<file path="src/rtl/interleaver_ctrl.sv">
`default_nettype none
// ============================================================================
// Module      : interleaver_ctrl
// Description : Frame sequencer for the block interleaver core. It splits a
//               frame into OFDM symbols, fills each symbol, then drains it.
// Revision    : 1.0 - initial release
// ============================================================================
module interleaver_ctrl #(
  parameter int NCBPS = 48,
  parameter int AW    = 7
) (
  input  logic          clk,
  input  logic          reset,
  input  logic          start,
  input  logic [11:0]   size,
  input  logic          in_valid,
  output logic          in_ready,
  output logic          il_sym_start,
  output logic          il_wr_en,
  output logic [AW-1:0] il_wr_addr,
  output logic          il_pad,
  output logic [AW-1:0] il_rd_addr,
  output logic          out_valid,
  input  logic          out_ready,
  output logic          out_last,
  output logic [10:0]   sym_cnt,
  output logic          busy,
  output logic          done
);

  typedef enum logic [2:0] {
    IDLE  = 3'd0,
    SYM   = 3'd1,
    FILL  = 3'd2,
    DRAIN = 3'd3,
    FIN   = 3'd4
  } state_t;

  localparam logic [AW-1:0] LAST_IDX = AW'(NCBPS - 1);

  state_t        state, state_nxt;
  logic [15:0]   remaining;
  logic [AW-1:0] wr_cnt, rd_cnt;
  logic [10:0]   sym_cnt_q;
  logic          rem_zero;

  assign rem_zero   = (remaining == 16'd0);
  assign il_wr_addr = wr_cnt;
  assign il_rd_addr = rd_cnt;
  assign sym_cnt    = sym_cnt_q;

  always_comb begin
    state_nxt    = state;
    in_ready     = 1'b0;
    il_sym_start = 1'b0;
    il_wr_en     = 1'b0;
    il_pad       = 1'b0;
    out_valid    = 1'b0;
    out_last     = 1'b0;
    done         = 1'b0;
    busy         = (state != IDLE);
    case (state)
      IDLE: begin
        if (start) state_nxt = (size != 12'd0) ? SYM : FIN;
      end
      SYM: begin
        il_sym_start = 1'b1;
        state_nxt    = FILL;
      end
      FILL: begin
        // Once the frame's coded bits run out, pad one zero per cycle.
        in_ready = !rem_zero;
        il_pad   = rem_zero;
        il_wr_en = rem_zero | in_valid;
        if (il_wr_en && (wr_cnt == LAST_IDX)) state_nxt = DRAIN;
      end
      DRAIN: begin
        out_valid = 1'b1;
        out_last  = (rd_cnt == LAST_IDX) && rem_zero;
        if (out_ready && (rd_cnt == LAST_IDX)) state_nxt = rem_zero ? FIN : SYM;
      end
      FIN: begin
        done      = 1'b1;
        state_nxt = IDLE;
      end
      default: state_nxt = IDLE;
    endcase
  end

  always_ff @(posedge clk or posedge reset) begin
    if (reset) state <= IDLE;
    else       state <= state_nxt;
  end

  always_ff @(posedge clk or posedge reset) begin
    if (reset) begin
      remaining <= 16'd0;
      wr_cnt    <= '0;
      rd_cnt    <= '0;
      sym_cnt_q <= 11'd0;
    end else begin
      case (state)
        IDLE: begin
          if (start) begin
            remaining <= {size, 4'b0000};
            if (size != 12'd0) sym_cnt_q <= 11'd0;
          end
        end
        SYM: begin
          sym_cnt_q <= sym_cnt_q + 11'd1;
          wr_cnt    <= '0;
        end
        FILL: begin
          if (il_wr_en) begin
            wr_cnt <= wr_cnt + 1'b1;
            if (!rem_zero) remaining <= remaining - 16'd1;
            if (wr_cnt == LAST_IDX) rd_cnt <= '0;
          end
        end
        DRAIN: begin
          if (out_ready) rd_cnt <= rd_cnt + 1'b1;
        end
        default: ;
      endcase
    end
  end

endmodule
`default_nettype wire

</file>
<file path="config.mk">
export PLATFORM = ihp-sg13g2
export DESIGN_NAME = interleaver_ctrl
export DESIGN_NICKNAME = d
export VERILOG_FILES = /design/src/rtl/interleaver_ctrl.sv
export SDC_FILE = /design/constraint.sdc
export NUM_CORES = 1
export LEC_CHECK = 0
export BUFFER_PORTS_ARGS = -buffer_cell sg13g2_buf_1
export CORE_MARGIN = 25
export CORE_UTILIZATION = 40
export DETAILED_ROUTE_END_ITERATION = 10
export SLEW_MARGIN = 20
export SYNTH_ARGS = -nofsm -noshare
export SYNTH_HDL_FRONTEND = slang
export SYNTH_SLANG_ARGS = --single-unit
</file>
<file path="constraint.sdc">
create_clock -name clk -period 2.3 [get_ports clk]
set_input_delay 0.46 -clock clk [delete_from_list [all_inputs] [get_ports clk]]
set_output_delay 0.46 -clock clk [all_outputs]
set_load 0.02 [all_outputs]
</file>
# == Word-level counts from Yosys, hierarchy flattened ==
# Cells that the tools add are included.
# W data, S select, Z words.
# totals
register_bits,44
latchBits,0
mem_bits_rw,0
rom_bits,0
word_cells,67
memories,0
# classes
n_addsub,4
mul,0
div,0
magnitude_cmp,0
eq_ne,14
shift,0
mux,26
bitwise,1
reduce_logical,17
# ops
cell,n
$mux W16,3
$pmux W16 S2,1
$mux W7,4
$pmux W7 S2,2
$mux W11,2
$pmux W11 S2,1
$logic_not A16 Y1,1
$ne A2 B2 Y1 const B,8
$sub A16 B1 Y16 const B,1
$mux W3,5
$add A7 B1 Y7 const B,2
$eq A7 B6 Y1 const B,2
$pmux W3 S4,1
$reduce_bool A12 Y1,1
$add A11 B1 Y11 const B,1
$reduce_and A4 Y1,2
$reduce_bool A2 Y1,4
$mux W1,7
$eq A3 B2 Y1 const B,2
$reduce_and A3 Y1,2
$eq A3 B1 Y1 const B,1
$eq A3 B3 Y1 const B,1
$logic_and A1 B1 Y1,3
$logic_not A3 Y1,1
4 further kinds,4

# == Depth between registers and ports, before layout ==
# Gate-level depths: netlist of the first run.
# logic_depth
word_depth,5
depth_mapped,7

# == Worst setup path before layout of the first run ==
# No wires, ideal clock.
# synth_path
path_type,flip-flop to output port
start,register remaining[0]
end,output port out_last
arrival_ns,0.984
required_time_ns,1.840
path_slack_ns,0.856
stages_incl_launch_ff,6
n_path_buf,1
path_cell_list,dfrbpq_1 -> nor4_2 -> and2_1 -> buf_8 -> nand3_1 -> nor2_1
# synth_between
elab_chain_cells,3
# synth_lines
item,line,source
"start, declared",42,logic [15:0] remaining;
"start signal, assigned",105,"remaining <= {size, 4'b0000};"
"start signal, assigned",116,if (!rem_zero) remaining <= remaining - 16'd1;
$logic_not A16 Y1,47,assign rem_zero = (remaining == 16'd0);
$logic_and A1 B1 Y1,79,out_last = (rd_cnt == LAST_IDX) && rem_zero;
$mux W1,62,case (state)
"end, declared",25,"output logic out_last,"
# Every way passes these cells.

# == Final worst setup path of the first run ==
# layout_path
start,register remaining[0]
end,output port in_ready
# layout_between
elab_chain_cells,3
# layout_lines
item,line,source
$logic_not A16 Y1,47,
$logic_not A1 Y1,--,
$mux W1,62,
"end, declared",17,"output logic in_ready,"
# Every way passes these cells.

==> metrics.log, run 1 <==
INFO  metric cp_top_family = simple AND/OR/NAND/NOR gates
INFO  metric number_of_antenna_violations_at_the_first_check_in_global_routing = 0
INFO  metric timing.slew.headroom = 84.5%
INFO  metric grt-ovfl-total = 0
INFO  metric area_growth_syn_to_layout = 10.9%
INFO  metric cts_resized = 0
INFO  metric post_layout_nonfiller_instances = 394
INFO  metric first_pass_grt_wire_length = 16,300 µm
INFO  metric top_post_synthesis_cells_by_area = sg13g2_dfrbpq_1 45%, sg13g2_o21ai_1 7.2%, sg13g2_a21oi_1 4.9%
INFO  metric report.final.hold_viol_count = 0
INFO  metric worstPathBufferInverterCount = 2
INFO  metric int_power = 1960 µW
INFO  metric synth.cell_area = 4820 µm²
INFO  metric ys_types = 32
INFO  metric core-area = 11,500 µm²
INFO  metric power_per_cell_area = 570 nW/µm²
INFO  metric synth_largest_area_cell = sg13g2_dfrbpq_1
INFO  metric timing.critical_path.arrival = 1.51 ns
INFO  metric critical_path.startpoint_type = flip-flop
INFO  metric synth-seq-area-share = 44.7%
INFO  metric clock_path_buffers = 2
INFO  metric reg2reg_slack = 0.69 ns
INFO  metric initial_core_utilization = 41.8%
INFO  metric cts_tree = built
INFO  metric grt_start_max_net_pins = 9
INFO  metric synth-warning-count = 1
INFO  metric cts_max_level = 3
INFO  metric reg2reg_from = remaining[0]
INFO  metric end_kind = output port
INFO  metric io_buffer_count = 49
INFO  metric route.detailed.vias_per_inst = 6.36
INFO  metric hpwl_dp = roughly 8000 µm
INFO  metric setup_repair_after_global_routing_missed_its_margin = no
INFO  metric numPlacedInstances = 381
INFO  metric mappedNetlistNets = 335
INFO  metric critPathRequiredTime = 1.84 ns
INFO  metric cts_hold_repair.buffers = 0
INFO  metric fin_crit = 1.97 ns
INFO  metric worstSkewPairLatency = 0.23 ns
INFO  metric timing.clock.skew = about 0.0073 ns
INFO  metric crit-reg2reg-capture = remaining[4]
INFO  metric synth_largest_type_area_fraction = 44.7%
INFO  metric timing.hold.worst.class = reg2reg
INFO  metric ys_ff_latch = 44
INFO  metric static_leak = ~0.40 µW
INFO  metric die_height = about 160 µm
INFO  metric drc = 0
INFO  metric detailroute.via_count = about 2,500
INFO  metric power_switching_share = 35.5%
INFO  metric grt_pass1_vias = 2,599
INFO  metric period_share = 85.5%
INFO  metric grt_use_total = 5.52%
INFO  metric critical_path.slowest_cell = sg13g2_nor4_2
INFO  metric post_synth.cell_area_avg = around 15 µm²
INFO  metric fp-row-count = 28
INFO  metric firstDrtPassIters = 4
INFO  metric post-cts-setup-buffer-count = 0
INFO  metric antenna_violating_nets_post_route = 0
INFO  metric cell_by_cell_listing_of_the_critical_path = nor4_2 > and2_1 > buf_1 > a21oi_2 > buf_1
INFO  metric fp.dieArea = 25,500 µm²
INFO  metric clk_transition_reported_paths = 0.05 ns
INFO  metric hold_path_depth = 2
INFO  metric worst-path-max-fanout = 8
INFO  metric final_layout_size_suffix_gt1_share = 3.81%
INFO  metric timing.setup.critical_path_class = reg2out
INFO  metric die_w = 160 µm
INFO  metric antenna_cells = 0
INFO  metric irDropWorstVdd = 3.96 mV
INFO  metric netlist_instances = 318
INFO  metric drt-initial-drc-count = a little under 200
INFO  metric routed_length_per_instance = around 26 µm
INFO  metric tapCellCount = 0
INFO  metric cts_inserted_buffers = 9
INFO  metric share_seq_of_total_power = 54.7%
INFO  metric finalMaxSlewViolations = 0
INFO  metric tightestPinTransition = roughly 0.39 ns
INFO  metric gp_routability_congestion = 0.490
INFO  metric slowest_delay = 0.31 ns
INFO  metric timing.critical_path.mode_cell = sg13g2_buf_1
INFO  metric routed_wl = 10,400 µm
INFO  metric hold_end = remaining[7]
INFO  metric finalSetupTns = 0 ns
INFO  metric power.total = 3050 µW
INFO  metric netSwitchingPower = around 1100 µW
INFO  metric achievable-frequency = 509 MHz
INFO  metric final-setup-viol-count = 0
INFO  metric pwr-share-clk = 10.7%
INFO  metric rr_worst_depth = 7
INFO  metric drv.max_cap_violation_count = 0
INFO  metric hold_start = remaining[7]
INFO  metric pin_count = 50
INFO  metric power.combinational.fraction = 34.6%
INFO  metric cts.sinks = 44
INFO  metric finalNetCount = 409
INFO  metric synth_top_flop_cell = sg13g2_dfrbpq_1
INFO  metric ctsRootBufferMaster = sg13g2_buf_4
INFO  metric drv_fanout = 0
INFO  metric run_status = completed
-- logic make-up (layout without fill, tap and decap cells) --
logic type             after synthesis  count (layout)  share of synthesized area [%]
AO/OA/AOI/OAI                       85              85                           17.4
flip-flops                          44              44                           44.7
XOR/XNOR                             9               9                           2.71
multiplexers                         2               2                          0.753
AND/OR/NAND/NOR                    142             142                           28.1
buffers and inverters               36             112                           6.37
-- flip-flops by register name (all words and copies together), names as in the netlist --
signal      flops
sym_cnt        11
state           3
il_wr_addr      7
remaining      16
il_rd_addr      7
-- layout make-up --
class                   count  area (µm²)
fillers                   727        6190
multi-input cells         238        2360
flip-flops and latches     44        2160
repair buffers             78         566
clock buffers               9         131
inverters                  21         114
clock inverters             4        21.8
-- tightest hold or removal path, cell delays in order (launching register included) --
cell,delay [ns]
sg13g2_dfrbpq_1,0.20
sg13g2_o21ai_1,0.05
sg13g2_o21ai_1,0.04
-- routing by layer --
metal | vias up | wire [µm] | track usage (%) | share of wire (%)
Metal1 | 1325 | - | - | -
Metal2 | 1141 | 5130 | 12.9 | 49
Metal3 | 38 | 5040 | 9.55 | 48
Metal4 | 0 | 220 | 0 | 2.1
Metal5 | - | 0 | 0 | 0
-- Yosys cell counts (all sizes together) (2+ instances only) --
cell / instances
o21ai: 38
and2: 15
dfrbpq: 44
a21o: 5
a221oi: 3
nor2: 33
nor2b: 3
nand3b: 2
nor3: 9
and3: 5
buf: 15
nand2: 19
and4: 4
xor2: 9
nand2b: 3
nor4: 10
a22oi: 11
or4: 6
a21oi: 28
nand4: 11
inv: 21
mux2: 2
nand3: 20
-- metrics by stage --
step	instance area [µm²]	setup WS, ns	utilization, %	hold slack, ns
global placement	5190	0.599	45.0	0.300
finish	5340	0.334	46.3	0.316
global route	5340	0.169	46.3	0.347
detailed placement	5190	0.591	45.0	0.306
CTS	5340	0.342	46.3	0.320
floorplan	4820	0.856	-	0.279
-- worst max path at each step --
stage | end | depth (start not counted) | slack, ns | startpoint
5_1_grt | in_ready | 5 | 0.17 | remaining[0]
2_1_floorplan | il_rd_addr[0] | 1 | 0.86 | reset
3_5_place_dp | sym_cnt[5] | 7 | 0.59 | size[1]
4_1_cts | in_ready | 5 | 0.34 | remaining[0]
6_report | in_ready | 5 | 0.33 | remaining[0]
3_3_place_gp | sym_cnt[5] | 7 | 0.60 | size[1]
-- power by group through the flow --
stage | Sequential, µW | Combinational, µW | Clock (µW)
3_3_place_gp | 1670 | 1040 | 0
2_1_floorplan | 1700 | 715 | 0
4_1_cts | 1660 | 1060 | 341
5_1_grt | 1700 | 1180 | 373
6_report | 1670 | 1050 | 326
3_5_place_dp | 1680 | 1050 | 0
-- layout by cell type (no fill, tap or decap), types with 4 or more instances in the layout --
cell,n
sg13g2_xor2_1,9
sg13g2_dfrbpq_1,44
sg13g2_buf_1,78
sg13g2_and4_1,4
sg13g2_nand4_1,11
sg13g2_inv_1,25
sg13g2_and3_1,5
sg13g2_buf_4,9
sg13g2_or4_1,6
sg13g2_nor3_1,9
sg13g2_nand3_1,20
sg13g2_a21o_1,5
sg13g2_a22oi_1,11
sg13g2_and2_1,15
sg13g2_a21oi_1,26
sg13g2_o21ai_1,38
sg13g2_nor2_1,32
sg13g2_nor4_1,7
sg13g2_nand2_1,19
No activity file was read; power rests on OpenSTA's default activity.
==> run 2, diff against run 1 <==
--- a/config.mk
+++ b/config.mk
@@ -7,7 +7,8 @@
 export LEC_CHECK = 0
 export BUFFER_PORTS_ARGS = -buffer_cell sg13g2_buf_1
-export CORE_MARGIN = 25
+export CORE_MARGIN = 22
 export CORE_UTILIZATION = 40
 export DETAILED_ROUTE_END_ITERATION = 10
+export GPL_TIMING_DRIVEN = 0
 export SLEW_MARGIN = 20
 export SYNTH_ARGS = -nofsm -noshare
==> constraint.sdc (replaced) <==
create_clock -name clk -period 2.3 [get_ports clk]
set_input_delay 0.46 -clock clk [delete_from_list [all_inputs] [get_ports clk]]
set_output_delay 0.46 -clock clk [all_outputs]
set_load 0.05 [all_outputs]
==> run 2 against run 1 <==
Sequential power is essentially flat; global-route usage increased by 0.87 points; largest cell class unchanged; die area decreased by 7.4%; flip-flop and latch count stayed put; clock skew rose by 0.0026 ns; highest routed layer unchanged; power up 10%; register-to-register slack got worse by 0.08 ns; core utilization is 1.4 points higher; sequential share of layout area is 1.4 points lower; design area increased by 3.5%; maximum frequency fell by 8.7%.
==> metrics.log, run 2 (synthesis results as in run 1) <==
INFO  metric run_status = completed (unchanged)
INFO  metric top_register = remaining (unchanged)
INFO  metric critical_path_depth = 7 (was 5)
INFO  metric tightestPinTransition = 0.328 ns (was 0.389 ns)
INFO  metric crit-reg2reg-capture = state[2] (was remaining[4])
INFO  metric drt-initial-drc-count = 140 (was 196)
INFO  metric antenna_cells = 0 (unchanged)
INFO  metric cts_inserted_buffers = 9 (unchanged)
INFO  metric antenna_violating_nets_post_route = 0 (unchanged)
INFO  metric post_layout_nonfiller_instances = 406 (was 394)
INFO  metric clk_transition_reported_paths = 0.04 ns (was 0.05 ns)
INFO  metric critical_path.slowest_cell = sg13g2_nor4_2 (unchanged)
INFO  metric pin_count = 50 (unchanged)
INFO  metric achievable-frequency = 465 MHz (was 509 MHz)
INFO  metric routed_wl = 11,000 µm (was 10,400 µm)
INFO  metric int_power = 2040 µW (was 1960 µW)
INFO  metric fin_crit = 2.15 ns (was 1.97 ns)
INFO  metric route.detailed.vias_per_inst = 6.55 (was 6.36)
INFO  metric final_layout_size_suffix_gt1_share = 6.16% (was 3.81%)
INFO  metric critPathRequiredTime = 1.84 ns (about the same)
INFO  metric power_per_cell_area = 607 nW/µm² (was 570 nW/µm²)
INFO  metric final.setup.worst_slack = 0.148 ns (was 0.334 ns)
INFO  metric reg2reg_from = remaining[13] (was remaining[0])
INFO  metric largest_register_ffs = 16 (unchanged)
INFO  metric period_share = 93.6% (was 85.5%)
INFO  metric timing.critical_path.mode_cell = sg13g2_buf_1 (unchanged)
INFO  metric most_common_cell_after_layout_fill_and_taps_aside = sg13g2_buf_1 (unchanged)
INFO  metric clock_path_buffers = 2 (unchanged)
INFO  metric reg2reg_slack = 0.61 ns (was 0.69 ns)
INFO  metric timing.slew.headroom = 86.9% (was 84.5%)
INFO  metric power.combinational.fraction = 40.5% (was 34.6%)
INFO  metric cts.sinks = 44 (unchanged)
INFO  metric grt-ovfl-total = 0 (unchanged)
INFO  metric timing.hold.worst.class = reg2reg (unchanged)
INFO  metric routed_length_per_instance = 27.1 µm (was 26.4 µm)
INFO  metric cts_max_level = 3 (unchanged)
INFO  metric initial_core_utilization = 41.6% (was 41.8%)
INFO  metric netSwitchingPower = 1320 µW (was 1080 µW)
INFO  metric final-setup-viol-count = 0 (unchanged)
INFO  metric cts_hold_repair.buffers = 0 (unchanged)
INFO  metric timing.critical_path.arrival = 1.69 ns (was 1.51 ns)
INFO  metric rr_worst_depth = 9 (was 7)
INFO  metric drv_fanout = 0 (unchanged)
INFO  metric numPlacedInstances = 389 (was 381)
INFO  metric worstPathBufferInverterCount = 3 (was 2)
INFO  metric worstSkewPairLatency = 0.24 ns (was 0.23 ns)
INFO  metric gp_routability_congestion = 0.509 (was 0.490)
INFO  metric regArea = 2160 µm² (unchanged)
INFO  metric power_switching_share = 39.3% (was 35.5%)
INFO  metric multiInputGateArea = 2370 µm² (was 2360 µm²)
INFO  metric placement.setup.worst_slack = 0.280 ns (was 0.591 ns)
INFO  metric timing.clock.skew = 0.00989 ns (was 0.00727 ns)
INFO  metric finalNetCount = 421 (was 409)
INFO  metric critical_path.startpoint_type = flip-flop (unchanged)
INFO  metric endpoint = out_last (was in_ready)
INFO  metric number_of_antenna_violations_at_the_first_check_in_global_routing = 0 (unchanged)
INFO  metric area_growth_syn_to_layout = 14.8% (was 10.9%)
INFO  metric first_pass_grt_wire_length = 17,100 µm (was 16,300 µm)
INFO  metric final.fill_count = 720 (was 727)
INFO  metric final_cell_mix = 81 x sg13g2_buf_1, 44 x sg13g2_dfrbpq_1, 38 x sg13g2_o21ai_1 (was 78 x sg13g2_buf_1, 44 x sg13g2_dfrbpq_1, 38 x sg13g2_o21ai_1)
INFO  metric grt_pass1_vias = 2,703 (was 2,599)
INFO  metric ctsRootBufferMaster = sg13g2_buf_4 (unchanged)
INFO  metric drc = 0 (unchanged)
INFO  metric drv.max_cap_violation_count = 0 (unchanged)
INFO  metric worst-path-max-fanout = 8 (unchanged)
INFO  metric detailroute.via_count = 2,660 (was 2,504)
INFO  metric report.final.hold_viol_count = 0 (unchanged)
INFO  metric end_kind = output port (unchanged)
INFO  metric finalSetupTns = 0 ns (unchanged)
INFO  metric static_leak = 0.397 µW (was 0.401 µW)
INFO  metric core-area = 11,600 µm² (was 11,500 µm²)
INFO  metric firstDrtPassIters = 4 (unchanged)
INFO  metric cp_top_family = simple AND/OR/NAND/NOR gates (unchanged)
INFO  metric tapCellCount = 0 (unchanged)
INFO  metric die_height = 154 µm (was 160 µm)
INFO  metric hpwl_dp = 8570 µm (was 8150 µm)
INFO  metric share_seq_of_total_power = 49.7% (was 54.7%)
INFO  metric fp-row-count = 28 (unchanged)
INFO  metric irDropWorstVdd = 4.13 mV (was 3.96 mV)
INFO  metric finalMaxSlewViolations = 0 (unchanged)
INFO  metric slowest_delay = 0.27 ns (was 0.31 ns)
INFO  metric io_buffer_count = 49 (unchanged)
INFO  metric die_w = 154 µm (was 160 µm)
INFO  metric fp.dieArea = 23,600 µm² (was 25,500 µm²)
INFO  metric setup_repair_after_global_routing_missed_its_margin = no (unchanged)
INFO  metric grt_use_total = 6.40% (was 5.52%)
INFO  metric final_core_util = 47.7% (was 46.3%)
INFO  metric worst_setup_path_startpoint = remaining[4] (was remaining[0])
INFO  metric cts_tree = built (unchanged)
INFO  metric pwr-share-clk = 9.8% (was 10.7%)
INFO  metric timing.setup.critical_path_class = reg2out (unchanged)
INFO  metric cell_by_cell_listing_of_the_critical_path = nor4_2 > and2_1 > buf_8 > buf_1 > nand3_1 > nor2_1 > buf_1 (was nor4_2 > and2_1 > buf_1 > a21oi_2 > buf_1)
INFO  metric grt_start_max_net_pins = 9 (unchanged)
## run 2: how the worst min path moves through the flow
| stage | startpoint | endpoint | cells past startpoint |
|---|---|---|---|
| 2_1_floorplan | remaining[14] | remaining[14] | 2 |
| 6_report | remaining[7] | remaining[7] | 2 |
| 5_1_grt | remaining[7] | remaining[7] | 2 |
| 3_3_place_gp | remaining[7] | remaining[7] | 2 |
| 3_5_place_dp | remaining[7] | remaining[7] | 2 |
| 4_1_cts | remaining[7] | remaining[7] | 2 |
## run 2: metal layers
| layer | GRT usage (%) | routed length (µm) | up-vias |
|---|---|---|---|
| Metal2 | 15.1 | 5300 | 1218 |
| Metal4 | 0.408 | 608 | 0 |
| Metal3 | 10.6 | 5110 | 90 |
| Metal1 | - | - | 1352 |
| Metal5 | 0 | 0 | - |
## run 2: metrics by stage
| step | instance area (µm²) | power, µW | hold WS (ns) |
|---|---|---|---|
| after floorplan | 4820 | 2610 | 0.279 |
| after global placement | 5170 | 2940 | 0.296 |
| after detailed placement | 5330 | 3020 | 0.301 |
| after CTS | 5480 | 3350 | 0.313 |
| after global routing | 5530 | 3560 | 0.332 |
| final | 5530 | 3360 | 0.317 |
## run 2: power by group through the flow
stage	sequential (µW)	combinational, µW	clock [µW]
after global routing	1700	1490	366
after detailed placement	1680	1340	0
after floorplan	1850	759	0
after CTS	1660	1340	341
after global placement	1670	1270	0
final	1670	1360	329
## run 2: final cells by class
type                       count  area share (%)
buffer                        15            3.48
sequential                    44            39.0
timing repair buffer          75            9.91
clock inverter                 4           0.394
multi-input combinational    238            42.8
inverter                      21            2.07
clock buffer                   9            2.36
## run 2: what timing repair did
item / CTS / global route
gates resized for setup: 0 / 3
pin swaps: 1 / 1
setup buffers: 0 / 4
endpoints found under the setup margin: 1 / 3
## run 2: worst reg2reg max path, stage by stage, from the launching register on
cell and delay [ns]:
sg13g2_dfrbpq_1 0.21, sg13g2_nor4_1 0.28, sg13g2_and2_1 0.17, sg13g2_buf_8 0.08
sg13g2_buf_1 0.17, sg13g2_a21oi_2 0.12, sg13g2_buf_4 0.10, sg13g2_buf_1 0.14
sg13g2_a21o_1 0.16, sg13g2_nor3_1 0.11
==> run 3, diff against run 2 <==
Settings changed: CTS_BUF_LIST from default to sg13g2_buf_8, CTS_CLUSTER_DIAMETER from default to 50.
==> run 3 against run 2 <==
Hold slack got worse by 0.0024 ns; design area is 1.2% higher; final cell count stayed put; highest routed layer unchanged; clock skew fell by 0.0052 ns.
==> metrics.log, run 3 (synthesis results as in run 1) <==
INFO  metric run_status = completed (unchanged)
INFO  metric reg2reg_from = remaining[8] (was remaining[13])
INFO  metric slowest_delay = 0.29 ns (was 0.27 ns)
INFO  metric initial_core_utilization = 41.6% (unchanged)
INFO  metric grt-ovfl-total = 0 (unchanged)
INFO  metric antenna_violating_nets_post_route = 0 (unchanged)
INFO  metric final.fill_count = 715 (was 720)
INFO  metric cell_by_cell_listing_of_the_critical_path = nor4_1 > and2_1 > buf_8 > buf_1 > a21oi_2 > nor2_1 > buf_1 (was nor4_2 > and2_1 > buf_8 > buf_1 > nand3_1 > nor2_1 > buf_1)
INFO  metric timing.slew.headroom = 87.1% (was 86.9%)
INFO  metric tightestPinTransition = 0.325 ns (was 0.328 ns)
INFO  metric routed_wl = 11,000 µm (about the same)
INFO  metric timing.hold.worst.class = reg2reg (unchanged)
INFO  metric setup_repair_after_global_routing_missed_its_margin = no (unchanged)
INFO  metric finalSetupTns = 0 ns (unchanged)
INFO  metric cts_hold_repair.buffers = 0 (unchanged)
INFO  metric grt_start_max_net_pins = 9 (unchanged)
INFO  metric pin_count = 50 (unchanged)
INFO  metric route.detailed.vias_per_inst = 6.58 (was 6.55)
INFO  metric finalNetCount = 421 (unchanged)
INFO  metric timing.critical_path.arrival = 1.67 ns (was 1.69 ns)
INFO  metric die_height = 154 µm (unchanged)
INFO  metric irDropWorstVdd = 4.59 mV (was 4.13 mV)
INFO  metric timing.clock.skew = 0.00474 ns (was 0.00989 ns)
INFO  metric placement.setup.worst_slack = 0.280 ns (unchanged)
INFO  metric fp-row-count = 28 (unchanged)
INFO  metric clock_path_buffers = 2 (unchanged)
INFO  metric drt-initial-drc-count = 171 (was 140)
INFO  metric static_leak = 0.396 µW (was 0.397 µW)
INFO  metric drv_fanout = 0 (unchanged)
INFO  metric die_w = 154 µm (unchanged)
INFO  metric cp_top_family = simple AND/OR/NAND/NOR gates (unchanged)
INFO  metric grt_use_total = 6.43% (was 6.40%)
INFO  metric end_kind = output port (unchanged)
INFO  metric ctsRootBufferMaster = sg13g2_buf_8 (was sg13g2_buf_4)
INFO  metric worstPathBufferInverterCount = 3 (unchanged)
INFO  metric critical_path.startpoint_type = flip-flop (unchanged)
INFO  metric detailroute.via_count = 2,670 (was 2,660)
INFO  metric timing.setup.critical_path_class = reg2out (unchanged)
INFO  metric final_layout_size_suffix_gt1_share = 5.42% (was 6.16%)
INFO  metric power_per_cell_area = 630 nW/µm² (was 607 nW/µm²)
INFO  metric first_pass_grt_wire_length = 17,100 µm (about the same)
INFO  metric final.setup.worst_slack = 0.171 ns (was 0.148 ns)
INFO  metric largest_register_ffs = 16 (unchanged)
INFO  metric firstDrtPassIters = 4 (unchanged)
INFO  metric cts_max_level = 3 (unchanged)
INFO  metric routed_length_per_instance = 27.0 µm (was 27.1 µm)
INFO  metric hpwl_dp = 8570 µm (unchanged)
INFO  metric number_of_antenna_violations_at_the_first_check_in_global_routing = 0 (unchanged)
INFO  metric worst_setup_path_startpoint = remaining[8] (was remaining[4])
INFO  metric critical_path.slowest_cell = sg13g2_nor4_1 (was sg13g2_nor4_2)
INFO  metric drc = 0 (unchanged)
INFO  metric multiInputGateArea = 2360 µm² (was 2370 µm²)
INFO  metric core-area = 11,600 µm² (unchanged)
INFO  metric fin_crit = 2.13 ns (was 2.15 ns)
INFO  metric io_buffer_count = 49 (unchanged)
INFO  metric fp.dieArea = 23,600 µm² (unchanged)
INFO  metric regArea = 2160 µm² (unchanged)
INFO  metric final_cell_mix = 83 x sg13g2_buf_1, 44 x sg13g2_dfrbpq_1, 38 x sg13g2_o21ai_1 (was 81 x sg13g2_buf_1, 44 x sg13g2_dfrbpq_1, 38 x sg13g2_o21ai_1)
INFO  metric drv.max_cap_violation_count = 0 (unchanged)
INFO  metric cts.sinks = 44 (unchanged)
INFO  metric grt_pass1_vias = 2,694 (was 2,703)
INFO  metric cts_tree = built (unchanged)
INFO  metric antenna_cells = 0 (unchanged)
INFO  metric period_share = 92.6% (was 93.6%)
INFO  metric cts_resized = 0 (unchanged)
INFO  metric finalMaxSlewViolations = 0 (unchanged)
INFO  metric post-cts-setup-buffer-count = 0 (unchanged)
INFO  metric report.final.hold_viol_count = 0 (unchanged)
INFO  metric timing.critical_path.mode_cell = sg13g2_buf_1 (unchanged)
INFO  metric worstSkewPairLatency = 0.18 ns (was 0.24 ns)
INFO  metric hold_start = sym_cnt[10] (was remaining[7])
INFO  metric clk_transition_reported_paths = 0.03 ns (was 0.04 ns)
INFO  metric worst-path-max-fanout = 8 (unchanged)
INFO  metric achievable-frequency = 470 MHz (was 465 MHz)
INFO  metric critPathRequiredTime = 1.84 ns (about the same)
INFO  metric gp_routability_congestion = 0.509 (unchanged)
INFO  metric area_growth_syn_to_layout = 16.2% (was 14.8%)
INFO  metric tapCellCount = 0 (unchanged)
INFO  metric top_register = remaining (unchanged)
INFO  metric cts_inserted_buffers = 9 (unchanged)
INFO  metric final-setup-viol-count = 0 (unchanged)
INFO  metric most_common_cell_after_layout_fill_and_taps_aside = sg13g2_buf_1 (unchanged)
INFO  metric final_core_util = 48.3% (was 47.7%)
run 3: cell count changes in the layout (fill, tap and decap cells not counted):
cell | before | now
sg13g2_buf_4 | 10 | 1
sg13g2_buf_1 | 81 | 83
sg13g2_buf_8 | 2 | 11
sg13g2_nor4_2 | 4 | 3
sg13g2_nor4_1 | 6 | 7
sg13g2_buf_2 | 5 | 3
run 3: through the flow:
step	cells	total power (µW)	hold WS [ns]	instance area [µm²]
floorplan	318	2610	0.279	4820
CTS	402	3520	0.309	5570
global route	406	3730	0.328	5600
finish	406	3520	0.314	5600
detailed placement	389	3020	0.301	5330
global placement	367	2940	0.296	5170
run 3: tightest hold or removal path: stages (launching register included):
cell and delay, ns:
sg13g2_dfrbpq_1 0.18, sg13g2_o21ai_1 0.05, sg13g2_a21oi_1 0.05
run 3: cell type report:
type / instances / share of cell area [%]
Multi-Input combinational cell: 238 / 42.1
Sequential cell: 44 / 38.5
Timing Repair Buffer: 75 / 9.73
Clock buffer: 9 / 3.79
Buffer: 15 / 3.44
Inverter: 21 / 2.04
Clock inverter: 4 / 0.389
run 3: path summary, 6_finish.rpt:
path                            endpoint  slack [ns]  cells past startpoint
max                             il_wr_en        0.17                      7
min                          sym_cnt[10]        0.31                      2
max reg2reg                     state[2]        0.58                      9
min reg2reg                  sym_cnt[10]        0.31                      2
max in group asynchronous  il_wr_addr[1]        1.22                      4
min in group asynchronous       state[0]        0.70                      3
run 3: power by group:
group	internal (µW)	switching [µW]
clock	293	206
combinational	444	911
sequential	1450	221
total	2180	1340
run 3: routing by layer:
metal	track usage (%)	wire length, µm
Metal5	0	0
Metal3	10.6	5070
Metal4	0.214	494
Metal2	15.5	5400
